--- config.mk ---
export PLATFORM = asap7
export DESIGN_NAME = fetch_stage_flat
export DESIGN_NICKNAME = d
export VERILOG_FILES = /design/src/rtl/fetch_stage_if.sv /design/src/rtl/fetch_stage.sv /design/src/flat_wrapper.sv
export SDC_FILE = /design/constraint.sdc
export NUM_CORES = 1
export LEC_CHECK = 0
export ABC_AREA = 0
export BUFFER_PORTS_ARGS = -buffer_cell BUFx2_ASAP7_75t_R
export CAP_MARGIN = 15
export CORE_ASPECT_RATIO = 1.75
export CORE_MARGIN = 1
export CORE_UTILIZATION = 49
export CORNER = WC
export DETAILED_ROUTE_END_ITERATION = 16
export PLACE_DENSITY = 0.75
export SKIP_CTS_REPAIR_TIMING = 1
export SLEW_MARGIN = 20
export SYNTH_ARGS = -nofsm -noshare
export SYNTH_HDL_FRONTEND = slang
export SYNTH_SLANG_ARGS = --single-unit
--- constraint.sdc ---
# times in ps, capacitances in fF
create_clock -name clk -period 480 [get_ports clk]
set_input_delay 24 -clock clk [delete_from_list [all_inputs] [get_ports clk]]
set_output_delay 24 -clock clk [all_outputs]
set_load 1 [all_outputs]
--- src/rtl/fetch_stage_if.sv ---
// Bundles the instruction-memory read channel, the decode-side slot handshake
// and the EX redirect that the fetch stage exchanges with the rest of the core.
interface fetch_stage_if;
  logic        imem_read;
  logic [31:0] imem_address;
  logic        imem_resp;
  logic [31:0] imem_rdata;
  logic        id_ready;
  logic        redirect;
  logic [31:0] redirect_pc;
  logic        if_valid;
  logic [31:0] if_ir;
  logic [31:0] if_pc;

  modport master (
    output imem_read,
    output imem_address,
    input  imem_resp,
    input  imem_rdata,
    input  id_ready,
    input  redirect,
    input  redirect_pc,
    output if_valid,
    output if_ir,
    output if_pc
  );

  modport slave (
    input  imem_read,
    input  imem_address,
    output imem_resp,
    output imem_rdata,
    output id_ready,
    output redirect,
    output redirect_pc,
    input  if_valid,
    input  if_ir,
    input  if_pc
  );
endinterface

--- src/rtl/fetch_stage.sv ---
// RV32I instruction-fetch stage: PC register, blocking imem read handshake,
// IF/ID output slot, and redirect handling including redirects during a read.
module fetch_stage #(
  parameter logic [31:0] RESET_PC = 32'h6000_0000
) (
  input  logic          clk,
  input  logic          rst_n,
  fetch_stage_if.master bus
);

  localparam logic [31:0] NOP = 32'h0000_0013;

  typedef enum logic [1:0] {
    HOLD  = 2'd0,
    FETCH = 2'd1,
    DROP  = 2'd2
  } state_t;

  state_t      state_q, state_d;
  logic [31:0] pc_q, pc_d;
  logic [31:0] pend_pc_q, pend_pc_d;
  logic        read_q, read_d;
  logic        if_valid_q, if_valid_d;
  logic [31:0] if_ir_q, if_ir_d;
  logic [31:0] if_pc_q, if_pc_d;

  logic [31:0] redirect_target;
  logic        slot_free;

  assign redirect_target = bus.redirect_pc & ~32'h3;
  assign slot_free       = !if_valid_q || bus.id_ready || bus.redirect;

  always_comb begin
    state_d    = state_q;
    pc_d       = pc_q;
    pend_pc_d  = pend_pc_q;
    if_valid_d = if_valid_q;
    if_ir_d    = if_ir_q;
    if_pc_d    = if_pc_q;

    // Decode consumes the slot, or a redirect squashes whatever it holds.
    if ((if_valid_q && bus.id_ready) || bus.redirect) begin
      if_valid_d = 1'b0;
    end

    unique case (state_q)
      HOLD: begin
        if (bus.redirect) begin
          pc_d    = redirect_target;
          state_d = FETCH;
        end else if (slot_free) begin
          state_d = FETCH;
        end
      end

      FETCH: begin
        if (bus.imem_resp && !bus.redirect) begin
          if_ir_d    = bus.imem_rdata;
          if_pc_d    = pc_q;
          if_valid_d = 1'b1;
          pc_d       = pc_q + 32'd4;
          state_d    = HOLD;
        end else if (bus.imem_resp) begin
          pc_d = redirect_target;
        end else if (bus.redirect) begin
          // Address must stay stable until memory answers, so park the target.
          pend_pc_d = redirect_target;
          state_d   = DROP;
        end
      end

      DROP: begin
        if (bus.imem_resp) begin
          pc_d    = bus.redirect ? redirect_target : pend_pc_q;
          state_d = FETCH;
        end else if (bus.redirect) begin
          pend_pc_d = redirect_target;
        end
      end

      default: begin
        state_d = HOLD;
      end
    endcase

    read_d = (state_d != HOLD);
  end

  always_ff @(posedge clk or negedge rst_n) begin
    if (!rst_n) begin
      state_q    <= HOLD;
      pc_q       <= RESET_PC;
      pend_pc_q  <= 32'h0;
      read_q     <= 1'b0;
      if_valid_q <= 1'b0;
      if_ir_q    <= NOP;
      if_pc_q    <= 32'h0;
    end else begin
      state_q    <= state_d;
      pc_q       <= pc_d;
      pend_pc_q  <= pend_pc_d;
      read_q     <= read_d;
      if_valid_q <= if_valid_d;
      if_ir_q    <= if_ir_d;
      if_pc_q    <= if_pc_d;
    end
  end

  assign bus.imem_read    = read_q;
  assign bus.imem_address = pc_q;
  assign bus.if_valid     = if_valid_q;
  assign bus.if_ir        = if_ir_q;
  assign bus.if_pc        = if_pc_q;

endmodule

--- src/flat_wrapper.sv ---
// flat-port wrapper written by rule: the top's interface ports become plain ports
module fetch_stage_flat 
#(
  parameter logic [31:0] RESET_PC = 32'h6000_0000
)
  (clk, rst_n, bus_imem_read, bus_imem_address, bus_imem_resp, bus_imem_rdata, bus_id_ready, bus_redirect, bus_redirect_pc, bus_if_valid, bus_if_ir, bus_if_pc);
  fetch_stage_if bus_i ();
  input  logic clk;
  input  logic rst_n;
  output wire logic [$bits(bus_i.imem_read)-1:0] bus_imem_read;
  output wire logic [$bits(bus_i.imem_address)-1:0] bus_imem_address;
  input wire logic [$bits(bus_i.imem_resp)-1:0] bus_imem_resp;
  input wire logic [$bits(bus_i.imem_rdata)-1:0] bus_imem_rdata;
  input wire logic [$bits(bus_i.id_ready)-1:0] bus_id_ready;
  input wire logic [$bits(bus_i.redirect)-1:0] bus_redirect;
  input wire logic [$bits(bus_i.redirect_pc)-1:0] bus_redirect_pc;
  output wire logic [$bits(bus_i.if_valid)-1:0] bus_if_valid;
  output wire logic [$bits(bus_i.if_ir)-1:0] bus_if_ir;
  output wire logic [$bits(bus_i.if_pc)-1:0] bus_if_pc;
  assign bus_imem_read = bus_i.imem_read;
  assign bus_imem_address = bus_i.imem_address;
  assign bus_i.imem_resp = bus_imem_resp;
  assign bus_i.imem_rdata = bus_imem_rdata;
  assign bus_i.id_ready = bus_id_ready;
  assign bus_i.redirect = bus_redirect;
  assign bus_i.redirect_pc = bus_redirect_pc;
  assign bus_if_valid = bus_i.if_valid;
  assign bus_if_ir = bus_i.if_ir;
  assign bus_if_pc = bus_i.if_pc;
  fetch_stage #(.RESET_PC(RESET_PC)) u_core (.clk(clk), .rst_n(rst_n), .bus(bus_i));
endmodule
==> Yosys cells after proc, flatten, opt, wreduce, memory -nomap -nowiden <==
Cells that the tools add are included.
{ "word_totals": {"reg_bits": 132, "word_cells": 47} }
{ "op_classes": {"n_addsub": 1, "n_eq_ne": 6, "n_mux": 19, "reduce_logical": 14} }
{ "ops": {"columns": ["op", "count"], "rows": [
  ["32-bit two-way mux", 7],
  ["32-bit one-hot mux with 3 select lines", 1],
  ["32-bit one-hot mux with 2 select lines", 1],
  ["32-bit by 3-bit adder with 32-bit output, second input constant", 1],
  ["2-bit two-way mux", 6],
  ["2-bit != test, second input constant", 3],
  ["2-bit one-hot mux with 3 select lines", 1],
  ["2-bit AND reduction", 2],
  ["4-bit AND reduction", 1],
  ["2-bit nonzero test", 2],
  ["1-bit logical OR", 3],
  ["1-bit two-way mux", 3],
  ["3-bit by 2-bit != test with 1-bit output, second input constant", 1],
  ["3-bit nonzero test", 1],
  ["2-bit by 1-bit == test with 1-bit output, second input constant", 1],
  ["2-bit == test, second input constant", 1],
  ["1-bit logical AND", 2],
  ["1-bit logical NOT", 2],
  ["2-bit logical NOT", 1]
]} }

==> Logic depth before layout (Yosys ltp) <==
Gate-level depths: netlist of run 1.
{ "logic_depth": {"depth_word": 7, "mapped_depth": 8, "ltp_nobuf": 5} }

==> Least setup slack after synthesis of run 1 <==
OpenSTA, ideal clock, no wires.
{ "synth_timing": {"kind": "register -> register", "start": "reg u_core.pc_q[2], in the netlist u_core.bus.imem_address[2]", "end": "reg u_core.pc_q[21], in the netlist u_core.bus.imem_address[21]", "arrival_ps": 446.7, "required_time_ps": 439.0, "setup_slack_ps": -7.7, "stages_incl_launch_ff": 8, "period_less_slack_ps": 487.7, "cell_sequence": "DFFASRHQNx1 > OR5x1 > BUFx3 > OR3x1 > BUFx6f > OR3x1 > OA222x2 > OAI22x1"} }
{ "synth_between": {"elab_chain_len": 3} }
{ "synth_lines": {"columns": ["item", "line_no", "rtl"], "rows": [
  ["start: declaration", "fetch_stage.sv:20", "logic [31:0] pc_q, pc_d;"],
  ["start signal: assignment", "fetch_stage.sv:100", "pc_q <= pc_d;"],
  ["32-bit by 3-bit adder with 32-bit output", "fetch_stage.sv:61", "pc_d = pc_q + 32'd4;"],
  ["32-bit two-way mux", "fetch_stage.sv:57", "if (bus.imem_resp && !bus.redirect) begin"],
  ["32-bit one-hot mux with 3 select lines", "fetch_stage.sv:46", "unique case (state_q)"]
]} }
Every way passes these cells.
A chain may end at the register's enable or synchronous reset.

==> Worst setup path after layout of run 1 <==
{ "layout_timing": {"start": "reg u_core.pc_q[6], in the netlist u_core.bus.imem_address[6]", "end": "reg u_core.pc_q[28], in the netlist u_core.bus.imem_address[28]"} }
The elaborated chain is that of the path after synthesis.

==> qor.csv, run 1 <==
metric,value,unit
synth_most_common_cell,INVx1,
cts_tree,done,
path_delay_family,simple AND/OR/NAND/NOR gates,
drc,0,
drive_gt1_share,44.1,%
dr_total_vias,8459,
yosys_most_used_dff,DFFASRHQNx1,
peakVddDrop,5.04,mV
arrival,555,ps
synth_top_area_cell,DFFASRHQNx1,
antenna_cells,0,
place.gp.congestion,0.577,
syn_area,100,um2
grt_setup_unrepaired,false,
htree_levels,4,
cp_max_fo,7,
fin_total_pwr,1.23,mW
finalCritPeriodShare,98.0,%
yosys-top-cells-count,"134 x INVx1, 132 x DFFASRHQNx1, 84 x AO21x1",
clockBufferDepth,2,
root_buffer,BUFx4,
grt_first_pass_wirelength,3.58,mm
row_count,69,
cts_num_sinks,132,
numCtsBuffers,17,
dp_hpwl,1.74,mm
slew_violations,0,
fmax,2.13,GHz
die_area,268,um2
synth_top_area_share,50.0,%
die_height,20.9,um
clk_latency,125,ps
cpPeakStageDelay,102,ps
routed_wl,2.47,mm
dr.pass1.iters,4,
finalSetupViolCount,0,
synth.distinct_cells,38,
critical_path_buf_inv_count,0,
port_buffers,164,
worstSetupPathType,flip-flop to flip-flop,
worst_setup_path_start_kind,flip-flop,
worst_slew_pin_slew,142,ps
seq_area,50.0,um2
grt_overflow_total,0,
hold_path_class,input port to flip-flop,
drt_iter0_drc,203,
end_kind,flip-flop,
final_hold_viol_count,0,
syn_area_per_cell,0.141,um2
drv_cap,0,
yosys_warnings,1,
final.setup.tns,0,ps
crit_chain,"OR5x1, OR3x1, OR4x2, OA222x2, OAI22x1",
ios,167,
critPathSlowestCell,OR5x1,
synth_seq_cells,132,
wl_per_cell,1.82,um
path_clk_slew,22,ps
grt_pass1_vias,7332,
fin_nets,1274,
m2_usage,21.5,%
p_leak,1340,nW
viasPerCell,6.24,
power.density,8800,nW/um2
skew,8.60,ps
multi_input_area,40.9,um2
min_period,470,ps
critPathRequiredTime,565,ps
seq_area_frac_synth,50.0,%
grtUsageTotal,10.5,%
status,"finished, final reports clean",
die_x,12.8,um
n_fill_cell,1055,
grt_max_degree,61,
initial_utilization,50.0,%
synth_area_leaders,"DFFASRHQNx1 50%, AO21x1 7.3%, INVx1 5.9%",
syn2layout_area_growth,40.4,%
postRouteAntennaNets,0,
async_flop_share,100,%
core,200,um2
synth_cells,709,
busiest_layer,M3,
slew_headroom,55.8,%
utilization,70.1,%
globalRoutem4Util,2.95,%
m3_usage,22.8,%
## layout by cell type (no fill, tap or decap), types with 9 or more instances in the layout
master       synthesis  routed
AND2x2              39      39
AO21x1              84      83
AO22x1               9       9
AO32x1               9       9
AOI21x1             13      13
BUFx10               0      17
BUFx2               39     375
DFFASRHQNx1        132     132
INVx1              134     134
NAND2x1             45      45
NOR2x1              47      47
OA21x2              43      43
OA222x2             11      11
OAI21x1              9       9
OAI22x1             12      12
OR3x1               20      20
OR4x1               11      11
TIEHIx1              1     132
## sequential cells by signal, summed over array words and instances (netlist names)
signal                   count
u_core.bus.if_ir            32
u_core.bus.if_pc            32
u_core.bus.if_valid          1
u_core.bus.imem_address     32
u_core.bus.imem_read         1
u_core.pend_pc_q            32
u_core.state_q               2
## worst reg2reg max path: cells and delay by family (launching register included)
kind	cells	stage delay, ps
and+or+nand+nor	3	264
AOI/OAI and AO/OA	2	75
DFF	1	93
## final timing paths
check / start / endpoint / slack [ps] / depth (start not counted)
worst min-delay path: bus_redirect_pc[25] / u_core.bus.imem_address[25]$_DFFE_PN0P_ / 5 / 5
worst max-delay path: u_core.bus.imem_address[6]$_DFFE_PN0P_ / u_core.bus.imem_address[28]$_DFFE_PN0P_ / 10 / 5
worst min register to register: u_core.bus.if_pc[16]$_DFFE_PN0P_ / u_core.bus.if_pc[16]$_DFFE_PN0P_ / 85 / 1
worst max register to register: u_core.bus.imem_address[6]$_DFFE_PN0P_ / u_core.bus.imem_address[28]$_DFFE_PN0P_ / 10 / 5
min in group asynchronous: rst_n / u_core.bus.if_ir[3]$_DFFE_PN0P_ / 7 / 5
max in group asynchronous: rst_n / u_core.bus.if_ir[0]$_DFFE_PN1P_ / 378 / 5
## layer usage
metal / part of all wire (%) / wire [um]
M3: 54 / 1330
M6: 0 / 0
M5: 3.9 / 97
M4: 9.9 / 243
M7: 0 / 0
M2: 32 / 790
## area by class of cell
class / instances / area share [%]
inverter: 134 / 4.17
tie: 132 / 4.11
sequential: 132 / 35.6
multi-input combinational: 400 / 29.2
timing repair buffer: 388 / 20.6
clock inverter: 11 / 0.665
tap: 138 / 2.87
clock buffer: 21 / 2.77
## cell families (layout without fill, tap and decap cells)
group                  after synthesis  count (layout)  share of synthesized area, %
flip-flops                         132             132                          50.0
AO/OA/AOI/OAI                      211             211                          23.6
XOR/XNOR                             1               1                         0.160
buffers and inverters              176             554                          9.02
AND/OR/NAND/NOR                    188             188                          17.1
other                                1             132                        0.0437
## through the flow
stage               std cells  hold WS [ps]  worst slack [ps]  cell area (um2)
floorplan                 840         -18.8             -5.81              106
global placement         1159          50.4              24.0              123
detailed placement       1159          51.4              17.1              123
CTS                      1191         -85.3              10.6              128
global route             1356         0.898              2.87              140
finish                   1356          5.04              9.61              140
## power by group
group	switching, mW	leakage, nW	total [mW]	internal (mW)
Sequential	0.0589	316	0.464	0.405
Combinational	0.255	929	0.526	0.271
Clock	0.105	93.8	0.244	0.139
(Power assumes the default switching activity.)
==> run 2: changes to the inputs <==
--- a/config.mk
+++ b/config.mk
@@ -13,7 +13,8 @@
 export CORE_UTILIZATION = 49
 export CORNER = WC
 export DETAILED_ROUTE_END_ITERATION = 16
-export PLACE_DENSITY = 0.75
+export MAX_ROUTING_LAYER = M5
+export PLACE_DENSITY = 0.77
 export SKIP_CTS_REPAIR_TIMING = 1
 export SLEW_MARGIN = 20
 export SYNTH_ARGS = -nofsm -noshare
==> run 2 against run 1 <==
Compared with the run above: first-iteration DRC count shrank 3.0%; design area shrank 0.29%; sequential share of layout area grew 0.10 points; worst hold slack lost 3.3 ps; global-route usage grew 3.0 points; clock power grew 2%.
==> qor.csv, run 2 (synthesis gave the netlist of run 1 again) <==
metric,value,unit
status,"finished, final reports clean",
wl_per_cell,1.83,um
grt_max_degree,68,
drive_gt1_share,43.7,%
grtUsageTotal,13.5,%
final_common_cell,BUFx2,
cp_max_fo,8,
multi_input_area,40.9,um2
syn2layout_area_growth,40.0,%
place.gp.congestion,0.621,
worst_setup_path_start_kind,flip-flop,
min_period,471,ps
cts_num_sinks,132,
row_count,69,
power.density,8790,nW/um2
finalSetupViolCount,0,
finalCritPeriodShare,98.2,%
fin_nets,1265,
hold_path_class,input port to asynchronous set/reset pin,
worstSetupPathType,flip-flop to flip-flop,
clockBufferDepth,2,
root_buffer,BUFx4,
reg2reg_slack,9,ps
slew_headroom,52.1,%
dp_hpwl,1.72,mm
core,200,um2
seq_area,50.0,um2
peakVddDrop,4.87,mV
fin_total_pwr,1.23,mW
die_x,12.8,um
fmax,2.12,GHz
drv_cap,0,
final.setup.tns,0,ps
grt_setup_unrepaired,false,
die_height,20.9,um
drt_iter0_drc,197,
grt_overflow_total,0,
final_hold_viol_count,0,
critPathRequiredTime,562,ps
dr.pass1.iters,4,
arrival,553,ps
utilization,69.9,%
r2r_cells,5,
antenna_cells,0,
port_buffers,164,
skew,8.50,ps
holdWs,1.77,ps
htree_levels,4,
numCtsBuffers,17,
viasPerCell,6.26,
n_fill_cell,1073,
p_leak,1330,nW
ios,167,
placed_area,123,um2
postRouteAntennaNets,0,
grt_pass1_vias,7179,
end_kind,flip-flop,
drc,0,
postLayoutCellArea,140,um2
grt_first_pass_wirelength,3.56,mm
die_area,268,um2
layout_common_cells,"365 x BUFx2, 134 x INVx1, 132 x DFFASRHQNx1, 132 x TIEHIx1, 83 x AO21x1",
path_clk_slew,23,ps
dr_total_vias,8426,
routed_wl,2.47,mm
clk_latency,123,ps
worst_slew_pin_slew,153,ps
cts_tree,done,
initial_utilization,50.0,%
slew_violations,0,
-- run 2: final cells by class --
| class | instances | share of cell area (%) |
|---|---|---|
| tap | 138 | 2.87 |
| clock buffer | 21 | 2.87 |
| timing repair buffer | 379 | 20.3 |
| sequential | 132 | 35.7 |
| multi-input combinational | 400 | 29.2 |
| clock inverter | 11 | 0.646 |
| tie | 132 | 4.12 |
| inverter | 134 | 4.19 |
-- run 2: power by group --
group | switching, mW | total [mW] | internal, mW | leakage [nW]
Combinational | 0.251 | 0.515 | 0.263 | 917
Clock | 0.106 | 0.249 | 0.144 | 96.4
Sequential | 0.0606 | 0.466 | 0.405 | 316
-- run 2: worst paths after layout --
| kind | endpoint | from |
|---|---|---|
| hold reg to reg | u_core.bus.if_pc[13]$_DFFE_PN0P_ | u_core.bus.if_pc[13]$_DFFE_PN0P_ |
| setup / recovery | u_core.bus.imem_address[28]$_DFFE_PN0P_ | u_core.bus.imem_address[11]$_DFFE_PN0P_ |
| setup reg to reg | u_core.bus.imem_address[28]$_DFFE_PN0P_ | u_core.bus.imem_address[11]$_DFFE_PN0P_ |
| hold / removal | u_core.bus.imem_address[19]$_DFFE_PN0P_ | rst_n |
| min in group clk | u_core.state_q[1]$_DFF_PN0_ | bus_imem_resp |
| max in group asynchronous | u_core.bus.if_ir[1]$_DFFE_PN1P_ | rst_n |
-- run 2: layer usage --
metal / routed length (um) / global-route usage, % / vias to the layer above
M7: 0 / - / -
M6: 0 / - / 0
M5: 115 / 4.19 / 0
M4: 226 / 3.07 / 124
M3: 1360 / 22.3 / 553
M2: 763 / 20.8 / 4556
M1: - / - / 3193
-- run 2: critical path, cell delays in order (launching register included) --
cell and delay (ps):
DFFASRHQNx1 93, OR5x2 101, OR3x1 80, OR4x2 83, OA222x2 54, OAI22x1 20
-- run 2: per-stage QoR --
step                      std cells  setup slack [ps]
after global routing           1347              1.61
final                          1347              8.86
after detailed placement       1153              13.8
after CTS                      1185              9.49
after global placement         1153              18.1
after floorplan                 840             -5.81
==> run 3: changes to the inputs <==
--- a/config.mk
+++ b/config.mk
@@ -10,11 +10,11 @@
 export CAP_MARGIN = 15
 export CORE_ASPECT_RATIO = 1.75
 export CORE_MARGIN = 1
-export CORE_UTILIZATION = 49
+export CORE_UTILIZATION = 43
 export CORNER = WC
 export DETAILED_ROUTE_END_ITERATION = 16
 export MAX_ROUTING_LAYER = M5
-export PLACE_DENSITY = 0.77
+export PLACE_DENSITY_LB_ADDON = 0.25
 export SKIP_CTS_REPAIR_TIMING = 1
 export SLEW_MARGIN = 20
 export SYNTH_ARGS = -nofsm -noshare
==> constraint.sdc (replaced) <==
# times in ps, capacitances in fF
create_clock -name clk -period 480 [get_ports clk]
set_input_delay 48 -clock clk [delete_from_list [all_inputs] [get_ports clk]]
set_output_delay 48 -clock clk [all_outputs]
set_load 1 [all_outputs]
==> run 3 against run 2 <==
Compared with the run above: clock power is 4% higher; clock-buffer cell count is 5 higher; register-to-register slack got worse by 2 ps; sequential power about the same.
==> qor.csv, run 3 (synthesis gave the netlist of run 1 again) <==
metric,value,unit
slew_violations,0,
syn2layout_area_growth,38.6,%
m2_usage,20.7,%
cts_tree,done,
switching_share,32.7,%
initial_utilization,43.5,%
worstSetupPathType,flip-flop to flip-flop,
layout_common_cells,"339 x BUFx2, 134 x INVx1, 132 x DFFASRHQNx1, 132 x TIEHIx1, 83 x AO21x1",
port_buffers,164,
min_period,474,ps
fmax,2.11,GHz
drv_cap,0,
finalCritPeriodShare,98.7,%
final.setup.tns,0,ps
drc,0,
fin_ws,6.41,ps
end_kind,flip-flop,
worstHoldStart,bus_redirect_pc[30],
htree_levels,4,
path_clk_slew,21,ps
place.gp.congestion,0.624,
power.density,8850,nW/um2
postRouteAntennaNets,0,
numCtsBuffers,17,
wl_per_cell,1.89,um
root_buffer,BUFx4,
clockBufferDepth,2,
globalRoutem4Util,2.69,%
critPathRequiredTime,567,ps
p_comb_share,41.0,%
internal_power,0.824,mW
drive_gt1_share,42.4,%
fin_total_pwr,1.23,mW
holdWs,8.78,ps
hold_path_class,input port to flip-flop,
crit_start,u_core.bus.imem_address[6]$_DFFE_PN0P_,
dr_total_vias,8230,
grtUsageTotal,12.9,%
die_area,300,um2
r2r_start,u_core.bus.imem_address[6]$_DFFE_PN0P_,
worst_setup_path_start_kind,flip-flop,
grt_pass1_vias,7291,
status,"finished, final reports clean",
finalSetupViolCount,0,
clk_latency,125,ps
row_count,74,
viasPerCell,6.20,
final_common_cell,BUFx2,
arrival,560,ps
die_x,13.5,um
p_seq_share,37.8,%
cp_max_fo,8,
grt_overflow_total,0,
m3_usage,21.0,%
slew_headroom,52.5,%
antenna_cells,0,
p_sw,0.401,mW
dr.pass1.iters,4,
ios,167,
fin_nets,1240,
final_hold_viol_count,0,
post-place-ws,12.3,ps
skew,8.07,ps
routed_wl,2.50,mm
power.share.clock,21.2,%
worst_slew_pin_slew,152,ps
die_height,22.2,um
grt_max_degree,81,
cts_num_sinks,132,
grt_first_pass_wirelength,3.71,mm
busiest_layer,M3,
grt_setup_unrepaired,false,
utilization,60.3,%
peakVddDrop,2.08,mV
dp_hpwl,1.80,mm
drt_iter0_drc,185,
p_leak,1310,nW
core,230,um2
-- run 3: cell count changes in the layout (fill, tap and decap cells not counted), sizes merged --
cell | before | now
BUF | 400 | 380
INV | 145 | 136
-- run 3: worst paths after layout --
check	to	cells past startpoint	slack [ps]
worst max-delay path	u_core.bus.imem_address[28]$_DFFE_PN0P_	5	6
worst min register to register	u_core.bus.imem_address[0]$_DFFE_PN0P_	1	82
max in group asynchronous	u_core.bus.if_pc[28]$_DFFE_PN0P_	5	373
min in group asynchronous	u_core.bus.imem_address[17]$_DFFE_PN0P_	5	24
worst min-delay path	u_core.pend_pc_q[30]$_DFFE_PN0P_	4	9
worst max register to register	u_core.bus.imem_address[28]$_DFFE_PN0P_	5	6
-- run 3: stage by stage --
stage | cell area, um2 | std cells
2_1_floorplan | 106 | 840
3_3_place_gp | 124 | 1167
3_5_place_dp | 124 | 1167
4_1_cts | 129 | 1195
5_1_grt | 139 | 1328
6_report | 139 | 1328
-- run 3: area by class of cell --
cell class | instances | area [um2]
Inverter | 134 | 5.86
Sequential cell | 132 | 50.0
Tap cell | 148 | 4.32
Clock inverter | 2 | 0.146
Fill cell | 1312 | 91.2
Clock buffer | 26 | 4.93
Multi-Input combinational cell | 400 | 41.0
Tie cell | 132 | 5.77
Timing Repair Buffer | 354 | 26.6
-- run 3: worst max-delay path, cell delays in order (launching register included) --
cell	delay [ps]
DFFASRHQNx1	95
OR5x1	99
OR3x1	84
OR4x2	83
OA222x2	53
OAI22x1	21
-- run 3: power by group through the flow --
| stage | registers [mW] | logic [mW] | clock network, mW |
|---|---|---|---|
| 2_1_floorplan | 0.476 | 0.302 | 0 |
| 3_3_place_gp | 0.467 | 0.485 | 0 |
| 3_5_place_dp | 0.469 | 0.487 | 0 |
| 4_1_cts | 0.464 | 0.490 | 0.264 |
| 5_1_grt | 0.470 | 0.532 | 0.273 |
| 6_report | 0.464 | 0.503 | 0.260 |
-- run 3: layer usage --
metal | vias up | routed length [um]
M1 | 3139 | -
M3 | 413 | 1330
M5 | 0 | 106
M7 | - | 0
M6 | 0 | 0
M4 | 98 | 184
M2 | 4580 | 884
